File: config.mk
export PLATFORM = ihp-sg13g2
export DESIGN_NAME = instr_seq_ctrl
export DESIGN_NICKNAME = d
export VERILOG_FILES = /design/src/rtl/seq_ctrl_pkg.sv /design/src/rtl/instr_decoder.sv /design/src/rtl/instr_seq_ctrl.sv
export SDC_FILE = /design/constraint.sdc
export NUM_CORES = 1
export LEC_CHECK = 0
export BUFFER_PORTS_ARGS = -buffer_cell sg13g2_buf_2
export CAP_MARGIN = 40
export CORE_MARGIN = 20
export CORE_UTILIZATION = 51
export CTS_CLUSTER_SIZE = 4
export DETAILED_ROUTE_END_ITERATION = 10
export PLACE_DENSITY = 0.78
export SYNTH_ARGS = -nofsm -noshare
export SYNTH_HDL_FRONTEND = slang
export SYNTH_SLANG_ARGS = --single-unit
export TNS_END_PERCENT = 20
File: constraint.sdc
create_clock -name CLK -period 1.2 [get_ports CLK]
set_input_delay 0.06 -clock CLK [delete_from_list [all_inputs] [get_ports CLK]]
set_output_delay 0.06 -clock CLK [all_outputs]
set_load 0.005 [all_outputs]
File: src/rtl/seq_ctrl_pkg.sv
// seq_ctrl_pkg: shared opcodes, ALU selects, FSM states and instruction field positions.
package seq_ctrl_pkg;
  typedef enum logic [3:0] {
    OP_NOP  = 4'h0,
    OP_ADD  = 4'h1,
    OP_SUB  = 4'h2,
    OP_AND  = 4'h3,
    OP_OR   = 4'h4,
    OP_ADDI = 4'h5,
    OP_BEQ  = 4'h6,
    OP_HALT = 4'hF
  } opcode_e;
  typedef enum logic [1:0] {S_IDLE, S_FETCH, S_EXEC, S_HALT} state_e;
  localparam logic [1:0] ALU_AND = 2'b00;
  localparam logic [1:0] ALU_OR  = 2'b01;
  localparam logic [1:0] ALU_ADD = 2'b10;
  localparam logic [1:0] ALU_SUB = 2'b11;
  localparam int OP_LO  = 16;
  localparam int RD_LO  = 12;
  localparam int RS1_LO = 8;
  localparam int RS2_LO = 4;
  localparam int IMM_LO = 0;
endpackage

File: src/rtl/instr_decoder.sv
// instr_decoder: combinational decode of the held instruction into datapath controls.
module instr_decoder
  import seq_ctrl_pkg::*;
(
  input  logic [19:0] i_ir,
  output logic [3:0]  o_ra1,
  output logic [3:0]  o_ra2,
  output logic [3:0]  o_wa,
  output logic        o_we_raw,
  output logic        o_alu_src,
  output logic [1:0]  o_alu_ctrl,
  output logic [7:0]  o_imm,
  output logic        o_is_branch,
  output logic        o_is_halt
);
  logic [3:0] w_op;
  assign w_op        = i_ir[OP_LO+:4];
  assign o_ra1       = i_ir[RS1_LO+:4];
  assign o_ra2       = i_ir[RS2_LO+:4];
  assign o_wa        = i_ir[RD_LO+:4];
  assign o_imm       = i_ir[IMM_LO+:8];
  // r0 is hardwired, so writes to it are suppressed here
  assign o_we_raw    = w_op >= OP_ADD && w_op <= OP_ADDI && o_wa != 4'd0;
  assign o_alu_src   = w_op == OP_ADDI;
  assign o_alu_ctrl  = (w_op == OP_SUB || w_op == OP_BEQ) ? ALU_SUB :
                       w_op == OP_AND ? ALU_AND :
                       w_op == OP_OR  ? ALU_OR  : ALU_ADD;
  assign o_is_branch = w_op == OP_BEQ;
  assign o_is_halt   = w_op == OP_HALT;
endmodule

File: src/rtl/instr_seq_ctrl.sv
// instr_seq_ctrl: fetch/execute sequencer driving register-file/ALU controls.
// Controls are decoded from IR, which only changes on fetch, so they hold between EXECs.
module instr_seq_ctrl
  import seq_ctrl_pkg::*;
#(
  parameter int PC_W = 8,
  parameter int IW   = 20
) (
  input  logic            CLK,
  input  logic            nRST,
  input  logic            start,
  output logic            imem_req,
  output logic [PC_W-1:0] imem_addr,
  input  logic            imem_valid,
  input  logic [IW-1:0]   imem_data,
  input  logic            Zero,
  output logic [3:0]      RA1,
  output logic [3:0]      RA2,
  output logic [3:0]      WA,
  output logic            write_enable,
  output logic            ALUSrc,
  output logic [1:0]      ALUControl,
  output logic [7:0]      immediate,
  output logic            busy,
  output logic            halted,
  output logic [15:0]     retired
);
  state_e          r_state, w_next;
  logic [PC_W-1:0] r_pc;
  logic [IW-1:0]   r_ir;
  logic [15:0]     r_retired;
  logic            w_we_raw, w_is_branch, w_is_halt;
  instr_decoder u_dec (
    .i_ir        (r_ir),
    .o_ra1       (RA1),
    .o_ra2       (RA2),
    .o_wa        (WA),
    .o_we_raw    (w_we_raw),
    .o_alu_src   (ALUSrc),
    .o_alu_ctrl  (ALUControl),
    .o_imm       (immediate),
    .o_is_branch (w_is_branch),
    .o_is_halt   (w_is_halt)
  );
  always_comb begin
    w_next = r_state;
    w_next = r_state == S_IDLE  ? (start ? S_FETCH : S_IDLE) :
             r_state == S_FETCH ? (imem_valid ? S_EXEC : S_FETCH) :
             r_state == S_EXEC  ? (w_is_halt ? S_HALT : S_FETCH) : S_HALT;
  end
  always_ff @(posedge CLK or negedge nRST) begin
    if (!nRST) begin
      r_state   <= S_IDLE;
      r_pc      <= '0;
      r_ir      <= '0;
      r_retired <= '0;
    end else begin
      r_state <= w_next;
      if (r_state == S_FETCH && imem_valid) r_ir <= imem_data;
      if (r_state == S_EXEC) begin
        r_pc      <= (w_is_branch && Zero) ? PC_W'(immediate) : r_pc + PC_W'(1);
        r_retired <= r_retired + 16'd1;
      end
    end
  end
  assign imem_req     = r_state == S_FETCH;
  assign imem_addr    = r_pc;
  assign write_enable = w_we_raw && r_state == S_EXEC;
  assign busy         = r_state == S_FETCH || r_state == S_EXEC;
  assign halted       = r_state == S_HALT;
  assign retired      = r_retired;
endmodule

* Yosys cells after proc, flatten, opt, wreduce, memory -nomap -nowiden
Cells that the tools add are included.
** Operators by class
- Add/subtract/negate cells :: 2
- Multiply operators :: 0
- Divide/modulo/power cells :: 0
- Magnitude comparators :: 2
- Equal/unequal tests :: 9
- Shift-type cells :: 0
- Mux-type cells :: 10
- Bitwise gates (word level) :: 0
- Reduce and logical (&&, ||, !) cells :: 9
** Operator list (number)
- 16-bit by 1-bit adder with 16-bit output, second input constant :: 1
- 2-bit two-way mux :: 8
- 4-bit by 3-bit == test with 1-bit output, second input constant :: 3
- 8-bit by 1-bit adder with 8-bit output, second input constant :: 1
- 4-bit by 2-bit == test with 1-bit output, second input constant :: 2
- 8-bit two-way mux :: 1
- 1-bit logical AND :: 5
- 2-bit == test, second input constant :: 2
- 4-bit == test, second input constant :: 1
- 4-bit by 1-bit >= comparator with 1-bit output, second input constant :: 1
- 4-bit by 3-bit less-or-equal comparator with 1-bit output, second input constant :: 1
- 4-bit nonzero test :: 1
- 2-bit by 1-bit == test with 1-bit output, second input constant :: 1
- 2-bit zero test :: 1
- 1-bit logical OR :: 2
- 1-bit two-way mux :: 1
** Storage, ports and cells
- Flip-flop bits (word level) :: 46
- Latch bits :: 0
- RAM bits :: 0
- Memory bits (read-only) :: 0
- Logic and storage cells :: 36
- Memories kept :: 0

* Logic depth before layout (Yosys ltp)
Gate-level depths: netlist of run 1.
- Depth in word-level cells :: 5
- Depth in mapped cells :: 5
- Depth with buffers taken out :: 4

* Cells and area by module
Synthesis of run 1 repeated with hierarchy kept, for this count alone.
** Second synthesis, totals
- Cells, all modules :: 202
- Area, all modules :: 3929.8 um^2
** Modules (own cells, without submodules)
- instr_seq_ctrl :: times used 1, cells an instance 167, area an instance 3634.1 um^2, seq. area each 2253.5 um^2
- instr_decoder :: times used 1, cells an instance 35, area an instance 295.7 um^2, seq. area each 0.0 um^2

* Worst setup path after synthesis of run 1
OpenSTA, ideal clock, no wires.
- Path type :: reg-to-reg
- Start point :: reg r_state[0]
- End point :: reg r_retired[10] (netlist: retired[10])
- Library setup time :: 0.123 ns
- Data arrival time :: 0.914 ns
- Path slack :: 0.163 ns
- Stages on the path, launching flop included :: 6
- Buffers on the path :: 1
- Clock period less this slack :: 1.037 ns
- Path through :: dfrbpq_1 > nand2b_1 > buf_4 > nor4_2 > nand4_1 > xnor2_1
** On the way
- Longest elaborated chain between the ends :: 1
** Ends and longest elaborated chain
- from (decl) :: line instr_seq_ctrl.sv:28 : state_e r_state, w_next;
- from (signal assigned) :: line instr_seq_ctrl.sv:58 : r_state <= w_next;
- 2-bit == test :: line instr_seq_ctrl.sv:60 : if (r_state == S_EXEC) begin
- to (signal assigned) :: line instr_seq_ctrl.sv:62 : r_retired <= r_retired + 16'd1;
- to (decl) :: line instr_seq_ctrl.sv:31 : logic [15:0] r_retired;
Every way passes these cells.
A chain may end at the register's enable or synchronous reset.

* Worst setup path in the final report of run 1
- Start point :: reg r_state[1]
- End point :: reg r_pc[6] (netlist: imem_addr[6])
** On the way
- Longest elaborated chain between the ends :: 1
** Ends and longest elaborated chain
- 2-bit == test :: line instr_seq_ctrl.sv:60
- to (signal assigned) :: line instr_seq_ctrl.sv:61 : r_pc <= (w_is_branch && Zero) ? PC_W'(immediate) : r_pc + PC_W'(1);
- to (decl) :: line instr_seq_ctrl.sv:29 : logic [PC_W-1:0] r_pc;
Every way passes these cells.

==> results of run 1 <==
-- through the flow --
step,cell area (um^2),TNS [ns],util (%)
final,4800,0,66.1
after global routing,4800,-0.00449,66.1
after CTS,4760,0,65.5
after detailed placement,4620,0,63.6
after global placement,4620,0,63.6
after floorplan,3940,0,-
-- flip-flops by register name, summed over array words and instances, names as in the netlist --
| signal | cells |
|---|---|
| r_state | 2 |
| imem_addr | 8 |
| retired | 16 |
| r_ir | 20 |
-- worst max path at each step --
| stage | start | end | slack, ns | cells past startpoint |
|---|---|---|---|---|
| after floorplan | r_state[0]$_DFF_PN0_ | retired[10]$_DFFE_PN0P_ | 0.16 | 5 |
| after global placement | r_state[1]$_DFF_PN0_ | retired[8]$_DFFE_PN0P_ | 0.12 | 5 |
| after detailed placement | r_state[1]$_DFF_PN0_ | retired[8]$_DFFE_PN0P_ | 0.08 | 5 |
| after CTS | r_state[0]$_DFF_PN0_ | r_ir[7]$_DFFE_PN0P_ | 0.07 | 6 |
| after global routing | r_state[1]$_DFF_PN0_ | imem_addr[6]$_DFFE_PN0P_ | -0.004 | 4 |
| final | r_state[1]$_DFF_PN0_ | imem_addr[6]$_DFFE_PN0P_ | 0.08 | 4 |
-- power by group through the flow --
stage	combinational (mW)	clock [mW]	sequential [mW]
6_report	1.23	0.594	3.03
5_1_grt	1.36	0.657	3.08
4_1_cts	1.25	0.610	3.03
3_5_place_dp	1.24	0	3.06
3_3_place_gp	1.22	0	3.04
2_1_floorplan	0.695	0	3.01
-- Yosys cell counts --
cell type	n
o21ai_1	9
and3_1	2
dfrbpq_1	46
nor4_1	3
xnor2_1	14
and4_1	5
nor2_1	6
nor4_2	1
a21o_1	1
or2_1	1
nand3b_1	1
nand2b_1	3
buf_4	1
nand2_1	9
nand3_1	8
nor2b_1	3
and2_1	5
a22oi_1	6
nor3_1	2
nand4_1	6
buf_1	25
a221oi_1	2
mux2_1	25
xor2_1	2
inv_1	15
-- kinds of logic (layout without fill, tap and decap cells) --
| kind of cell | after synthesis | in the layout |
|---|---|---|
| compound gates | 18 | 18 |
| xor+xnor | 16 | 16 |
| buf+inv | 41 | 128 |
| flops | 46 | 46 |
| mux | 25 | 25 |
| simple gates | 55 | 55 |
-- metal layers --
metal | up-vias | wire [um] | track usage [%]
Metal1 | 882 | - | -
Metal5 | - | 0 | 0
Metal2 | 704 | 4430 | 18.0
Metal3 | 22 | 2880 | 8.85
Metal4 | 0 | 135 | 0
-- cell type report --
cell class                      instances  area share, %
Inverter                               15           1.70
Multi-Input combinational cell        114           29.6
Sequential cell                        46           46.9
Clock buffer                            9           2.72
Clock inverter                          2          0.227
Timing Repair Buffer                  102           18.8
-- placed cells by master (no fill, tap or decap), types with 8 or more instances in the layout --
master and count:
buf_2 81, dfrbpq_1 46, mux2_1 25, buf_1 19, inv_1 17, xnor2_1 14
buf_4 10, nand2_1 9, o21ai_1 9, nand3_1 8
-- what timing repair did --
| action | in CTS | in global routing |
|---|---|---|
| hold endpoints to repair | 0 | 1 |
| hold buffers | 0 | 1 |
| setup endpoints to repair | 0 | 14 |
| setup buffers | 0 | 2 |
| resized for setup | 0 | 2 |
==> impl_metrics.yaml, run 1 <==
worst_setup_path:
  crit_fanout: 8
  critPathCaptureType: "register"
  r2r-start: "r_state[1]$_DFF_PN0_"
  reg2reg_to: "imem_addr[6]$_DFFE_PN0P_"
  cpLargestDelayFamily: "simple AND/OR/NAND/NOR gates"
  crit_buf_inv: 1
  worst_r2r_path_depth: 4
  timing.critical_path.slowest_stage_cell: "nor2b_1"
  cp_cell_sequence: "nor2b_1, buf_1, o21ai_1, a22oi_1"
  critical_path_class: "reg -> reg"
  worstPathArrival_ns: 1.22
  cp-start-kind: "register"
  max_stage_delay_ns: 0.32
  reg2reg_slack_ns: 0.08
  worstPathRequired_ns: 1.30
logic_synthesis:
  synth-simple-area-share_pct: 13.7
  synthTopCellsByArea: "dfrbpq_1 (57%), mux2_1 (12%), xnor2_1 (5.2%)"
  syn-num-nets: 226
  ys_warn_count: 1
  synthCells: 201
  avgSynthCellArea_um2: 19.6
  synth-seq-cells: 46
  synth_comb_area_leader: "simple AND/OR/NAND/NOR gates"
  yosysTopAreaCell: "dfrbpq_1"
  synth_compound_area_share_pct: 4.78
  synth_top_area_share_pct: 57.1
  synthMuxAreaShare_pct: 11.5
  ys_seq_area_share_pct: 57.1
  syn_area_um2: 3940
  synth_xor_area_share_pct: 5.89
  synthDistinctLibCells: 25
pwr:
  p_per_area_nw_per_um2: 1010
  vdd_drop_max_mv: 7.22
  p_sw_share_pct: 22.6
  power_frac_seq_pct: 62.4
  power_mw: 4.85
  p_clk_share_pct: 12.2
  p_comb_share_pct: 25.3
  power_leakage_nw: 186
  switchingPower_mw: 1.10
  p_int_mw: 3.75
final_layout:
  layout-drive-gt1-share_pct: 32.6
  final.fill_count: 352
  multi_input_area_um2: 1420
  syn2layout_area_growth_pct: 21.8
  diodes: 0
  final_cells: 288
  seq_area_um2: 2250
  finalNetCount: 313
cts:
  clock-sinks: 46
  htreeDepth: 3
  insertion_delay_ns: 0.23
  cts_tree: "done"
  root_buffer: "buf_4"
  cts_made_buffers: 9
  path_clk_slew_ns: 0.04
  clock_path_buffers: 2
timing:
  layout_setup_ws_ns: 0.0811
  drv_slew: 0
  hold_ws_ns: 0.0201
  drv_fanout: 0
  setup_viol: 0
  fin_crit_ns: 1.12
  maxSlewHeadroom_pct: 88.1
  fin_skew_ns: 0.00220
  fmaxAchievable_mhz: 894
  worst_pin_slew_ns: 0.300
  period_share_pct: 93.2
  hold_violations: 0
  rsz0062_at_grt: "true"
job:
  drv_cap: 0
placed_design:
  place_inst: 274
  dp_hpwl_um: 6030
  place_congestion: 0.537
  dp_worst_setup_slack_ns: 0.0797
  portBuffers: 75
worst_hold_path:
  hold_depth: 2
  holdCritStartpoint: "imem_data[4]"
  whs_endpoint: "r_ir[4]$_DFFE_PN0P_"
  hp-class: "in -> reg"
floorplan:
  start_util_pct: 54.3
  io_pins: 76
  die_area_um2: 16400
  core_um2: 7260
  num_rows: 22
  die_h_um: 128
  die_w_um: 128
  tap_cells: 0
global_route:
  grt-ovfl-total: 0
  globalRouteTotalUtil_pct: 6.42
  grt_pass1_vias: 1682
  grt_antenna_before_repair: 0
  grt_max_degree: 9
  grt_pass1_wl_um: 11200
routing:
  drcViolationCount: 0
  antenna_left: 0
  routedWlPerCell_um: 25.9
  firstDrtPassIters: 4
  vias_per_cell: 5.58
  vias: 1608
  drtIter0Drc: 69
  drt_wl_total_um: 7450
run_status:
  status: "finished clean"
Note: power is estimated with default switching activity, not from simulation.
==> run 2: changes to the inputs <==
--- a/config.mk
+++ b/config.mk
@@ -12,6 +12,7 @@
 export CTS_CLUSTER_SIZE = 4
 export DETAILED_ROUTE_END_ITERATION = 10
 export PLACE_DENSITY = 0.78
+export RECOVER_POWER = 50
 export SYNTH_ARGS = -nofsm -noshare
 export SYNTH_HDL_FRONTEND = slang
 export SYNTH_SLANG_ARGS = --single-unit
==> impl_metrics.yaml, run 2 (synthesized netlist as in run 1, its figures left out) <==
global_route:
  grt_antenna_before_repair: 0
  grt_max_degree: 9
  grt_pass1_vias: 1682
  globalRouteTotalUtil_pct: 6.42
  grt_pass1_wl_um: 11200
  grt-ovfl-total: 0
final_layout:
  postLayoutCoreUtil_pct: 65.4
  final.fill_count: 365
  syn2layout_area_growth_pct: 20.4
  layout-drive-gt1-share_pct: 22.2
  finalNetCount: 313
  largest_reg_flops: 20
  seq_area_um2: 2250
  diodes: 0
  multi_input_area_um2: 1420
  regMostFlops: "r_ir"
  mostFrequentLayoutCell: "buf_2"
  final_cell_mix: "buf_2 (51), buf_1 (49), dfrbpq_1 (46), mux2_1 (25), inv_1 (17)"
placed_design:
  portBuffers: 75
  dp_hpwl_um: 6030
  place_congestion: 0.537
timing:
  hold_violations: 0
  drv_slew: 0
  drv_fanout: 0
  maxSlewHeadroom_pct: 88.3
  setup_viol: 0
  period_share_pct: 92.4
  fmaxAchievable_mhz: 901
  fin_skew_ns: 0.00234
  worst_pin_slew_ns: 0.294
  setup_tns_ns: 0
  rsz0062_at_grt: "true"
  fin_crit_ns: 1.11
  hold_ws_ns: 0.0205
worst_setup_path:
  critical_path_class: "reg -> reg"
  worstPathArrival_ns: 1.21
  cpLargestDelayFamily: "simple AND/OR/NAND/NOR gates"
  reg2reg_slack_ns: 0.09
  worstPathRequired_ns: 1.30
  cp-start-kind: "register"
  r2r-start: "r_state[1]$_DFF_PN0_"
  reg2reg_to: "imem_addr[6]$_DFFE_PN0P_"
  critPathCaptureType: "register"
  crit_buf_inv: 1
  cp_cell_sequence: "nor2b_1, buf_1, o21ai_1, a22oi_1"
  crit_fanout: 8
  max_stage_delay_ns: 0.31
  timing.critical_path.slowest_stage_cell: "nor2b_1"
  worst_r2r_path_depth: 4
routing:
  drtIter0Drc: 63
  vias: 1607
  antenna_left: 0
  firstDrtPassIters: 4
  dr_wl_metal3_um: 2860
  drt_wl_total_um: 7410
  routedWlPerCell_um: 25.7
  wl_metal2_um: 4460
  vias_per_cell: 5.58
  wl_metal4_um: 99
  drcViolationCount: 0
worst_hold_path:
  hp-class: "in -> reg"
  hold_depth: 2
  holdCritStartpoint: "imem_data[4]"
  whs_endpoint: "r_ir[4]$_DFFE_PN0P_"
floorplan:
  start_util_pct: 54.3
  tap_cells: 0
  die_area_um2: 16400
  die_h_um: 128
  die_w_um: 128
  num_rows: 22
  io_pins: 76
  core_um2: 7260
cts:
  insertion_delay_ns: 0.23
  root_buffer: "buf_4"
  path_clk_slew_ns: 0.04
  clock_path_buffers: 2
  htreeDepth: 3
  cts_made_buffers: 9
  clock-sinks: 46
  cts_tree: "done"
pwr:
  power_mw: 4.79
  vdd_drop_max_mv: 6.82
  p_per_area_nw_per_um2: 1010
  power_leakage_nw: 185
run_status:
  status: "finished clean"
job:
  drv_cap: 0
-- run 2: worst max-delay path by stage --
stage / start / end / slack (ns) / cells after the start
final: r_state[1]$_DFF_PN0_ / imem_addr[6]$_DFFE_PN0P_ / 0.09 / 4
after global placement: r_state[1]$_DFF_PN0_ / retired[8]$_DFFE_PN0P_ / 0.12 / 5
after global routing: r_state[1]$_DFF_PN0_ / imem_addr[6]$_DFFE_PN0P_ / -0.004 / 4
after CTS: r_state[0]$_DFF_PN0_ / r_ir[7]$_DFFE_PN0P_ / 0.07 / 6
after floorplan: r_state[0]$_DFF_PN0_ / retired[10]$_DFFE_PN0P_ / 0.16 / 5
after detailed placement: r_state[1]$_DFF_PN0_ / retired[8]$_DFFE_PN0P_ / 0.08 / 5
-- run 2: repair_timing --
action | in CTS | in global routing
resized for setup | 0 | 2
setup buffers | 0 | 2
endpoints found under the setup margin | 0 | 14
endpoints found under the hold margin | 0 | 1
hold buffers | 0 | 1
-- run 2: cell type report --
type / instances / share of cell area, %
clock buffers: 9 / 2.75
clock inverters: 2 / 0.229
inverters: 15 / 1.72
multi-input cells: 114 / 30.0
flip-flops and latches: 46 / 47.5
repair buffers: 102 / 17.9
-- run 2: metrics by stage --
| step | instances | instance area, um^2 | setup slack (ns) |
|---|---|---|---|
| 2_1_floorplan | 201 | 3940 | 0.163 |
| 4_1_cts | 285 | 4760 | 0.0654 |
| 3_5_place_dp | 274 | 4620 | 0.0797 |
| 6_report | 288 | 4750 | 0.0907 |
| 3_3_place_gp | 274 | 4620 | 0.117 |
| 5_1_grt | 288 | 4750 | -0.00449 |
-- run 2: worst register-to-register path: stages (launching register included) --
cell	delay, ns
dfrbpq_1	0.26
nor2b_1	0.31
buf_1	0.22
o21ai_1	0.09
a22oi_1	0.10
-- run 2: routing by layer --
| metal | share of wire (%) | up-vias | global-route usage [%] |
|---|---|---|---|
| Metal4 | 1.3 | 0 | 0 |
| Metal3 | 39 | 17 | 8.85 |
| Metal5 | 0 | - | 0 |
| Metal2 | 60 | 702 | 18.0 |
| Metal1 | - | 888 | - |
-- run 2: power breakdown --
group / internal (mW) / switching [mW]
Sequential: 2.76 / 0.258
Clock: 0.280 / 0.313
Combinational: 0.653 / 0.517
==> run 3: changes to the inputs <==
--- a/config.mk
+++ b/config.mk
@@ -13,6 +13,7 @@
 export DETAILED_ROUTE_END_ITERATION = 10
 export PLACE_DENSITY = 0.78
 export RECOVER_POWER = 50
+export REMOVE_ABC_BUFFERS = 1
 export SYNTH_ARGS = -nofsm -noshare
 export SYNTH_HDL_FRONTEND = slang
 export SYNTH_SLANG_ARGS = --single-unit
==> impl_metrics.yaml, run 3 (synthesized netlist as in run 1, its figures left out) <==
global_route:
  grt_pass1_wl_um: 11200
  grt-ovfl-total: 0
  grt_pass1_vias: 1735
  grt_max_degree: 9
  grt_antenna_before_repair: 0
  globalRouteTotalUtil_pct: 6.36
pwr:
  power_mw: 4.78
  vdd_drop_max_mv: 6.05
  power_leakage_nw: 180
  p_per_area_nw_per_um2: 996
routing:
  drcViolationCount: 0
  routedWlPerCell_um: 25.6
  vias: 1641
  wl_metal2_um: 3830
  wl_metal4_um: 93
  firstDrtPassIters: 4
  drtIter0Drc: 73
  antenna_left: 0
  drt_wl_total_um: 7400
  dr_wl_metal3_um: 3470
  vias_per_cell: 5.68
timing:
  setup_tns_ns: 0
  rsz0062_at_grt: "false"
  fmaxAchievable_mhz: 915
  hold_violations: 0
  maxSlewHeadroom_pct: 86.7
  fin_skew_ns: 0.00573
  drv_slew: 0
  worst_pin_slew_ns: 0.333
  setup_viol: 0
  drv_fanout: 0
  layout_setup_ws_ns: 0.107
  hold_ws_ns: 0.0167
  fin_crit_ns: 1.09
  period_share_pct: 91.1
cts:
  cts_setup_buffers: 0
  root_buffer: "buf_4"
  insertion_delay_ns: 0.23
  cts_made_buffers: 9
  cts_tree: "done"
  clock_path_buffers: 2
  clock-sinks: 46
  htreeDepth: 3
  path_clk_slew_ns: 0.05
final_layout:
  seq_area_um2: 2250
  fin_area_um2: 4800
  final_cells: 289
  mostFrequentLayoutCell: "buf_2"
  largest_reg_flops: 20
  postLayoutCoreUtil_pct: 66.1
  layout-drive-gt1-share_pct: 22.1
  final_cell_mix: "buf_2 (53), dfrbpq_1 (46), buf_1 (43), mux2_1 (25), inv_1 (17)"
  finalNetCount: 314
  syn2layout_area_growth_pct: 21.8
  multi_input_area_um2: 1420
  final.fill_count: 363
  diodes: 0
  regMostFlops: "r_ir"
floorplan:
  die_w_um: 128
  io_pins: 76
  start_util_pct: 54.3
  core_um2: 7260
  tap_cells: 0
  die_area_um2: 16400
  num_rows: 22
  die_h_um: 128
placed_design:
  place_congestion: 0.594
  placed_area_um2: 4590
  dp_worst_setup_slack_ns: 0.0858
  place_inst: 271
  dp_hpwl_um: 5890
  portBuffers: 75
worst_setup_path:
  critical_path_class: "reg -> out"
  cp-start-kind: "register"
  worstPathArrival_ns: 1.03
  critPathCaptureType: "primary output"
  crit_fanout: 7
  worstPathRequired_ns: 1.14
job:
  drv_cap: 0
run_status:
  status: "finished clean"
worst_hold_path:
  hp-class: "in -> reg"
==> run 3: what timing repair did <==
action,CTS,global route
setup endpoints to repair,0,3
resized for setup,0,2
hold endpoints to repair,0,7
hold buffers,0,7
==> run 3: layout make-up <==
| type | count | area share, % |
|---|---|---|
| flip-flops and latches | 46 | 46.9 |
| multi-input cells | 114 | 29.5 |
| clock inverters | 2 | 0.227 |
| repair buffers | 103 | 18.9 |
| clock buffers | 9 | 2.72 |
| inverters | 15 | 1.70 |
==> run 3: final timing paths <==
kind / depth (start not counted) / slack [ns] / startpoint / end
min in group asynchronous: 1 / 0.10 / nRST / imem_addr[0]$_DFFE_PN0P_
setup / recovery: 4 / 0.11 / r_state[0]$_DFF_PN0_ / write_enable
hold / removal: 2 / 0.02 / imem_data[12] / r_ir[12]$_DFFE_PN0P_
max in group asynchronous: 3 / 0.65 / nRST / retired[13]$_DFFE_PN0P_
setup reg to reg: 4 / 0.12 / r_state[1]$_DFF_PN0_ / imem_addr[6]$_DFFE_PN0P_
hold reg to reg: 1 / 0.29 / retired[15]$_DFFE_PN0P_ / retired[15]$_DFFE_PN0P_
==> run 3: power breakdown <==
group	switching, mW	internal [mW]
Combinational	0.485	0.654
Clock	0.319	0.280
Sequential	0.278	2.76
==> run 3: critical path, cell delays in order (launching register included) <==
cell and delay, ns:
dfrbpq_1 0.22, nand2b_2 0.15, buf_1 0.15, nor4_1 0.15, buf_2 0.13
==> run 3: layer usage <==
metal	up-vias	global-route usage (%)	share of wire (%)
Metal5	-	0	0
Metal4	0	0	1.3
Metal3	16	10.8	47
Metal2	742	15.2	52
Metal1	883	-	-
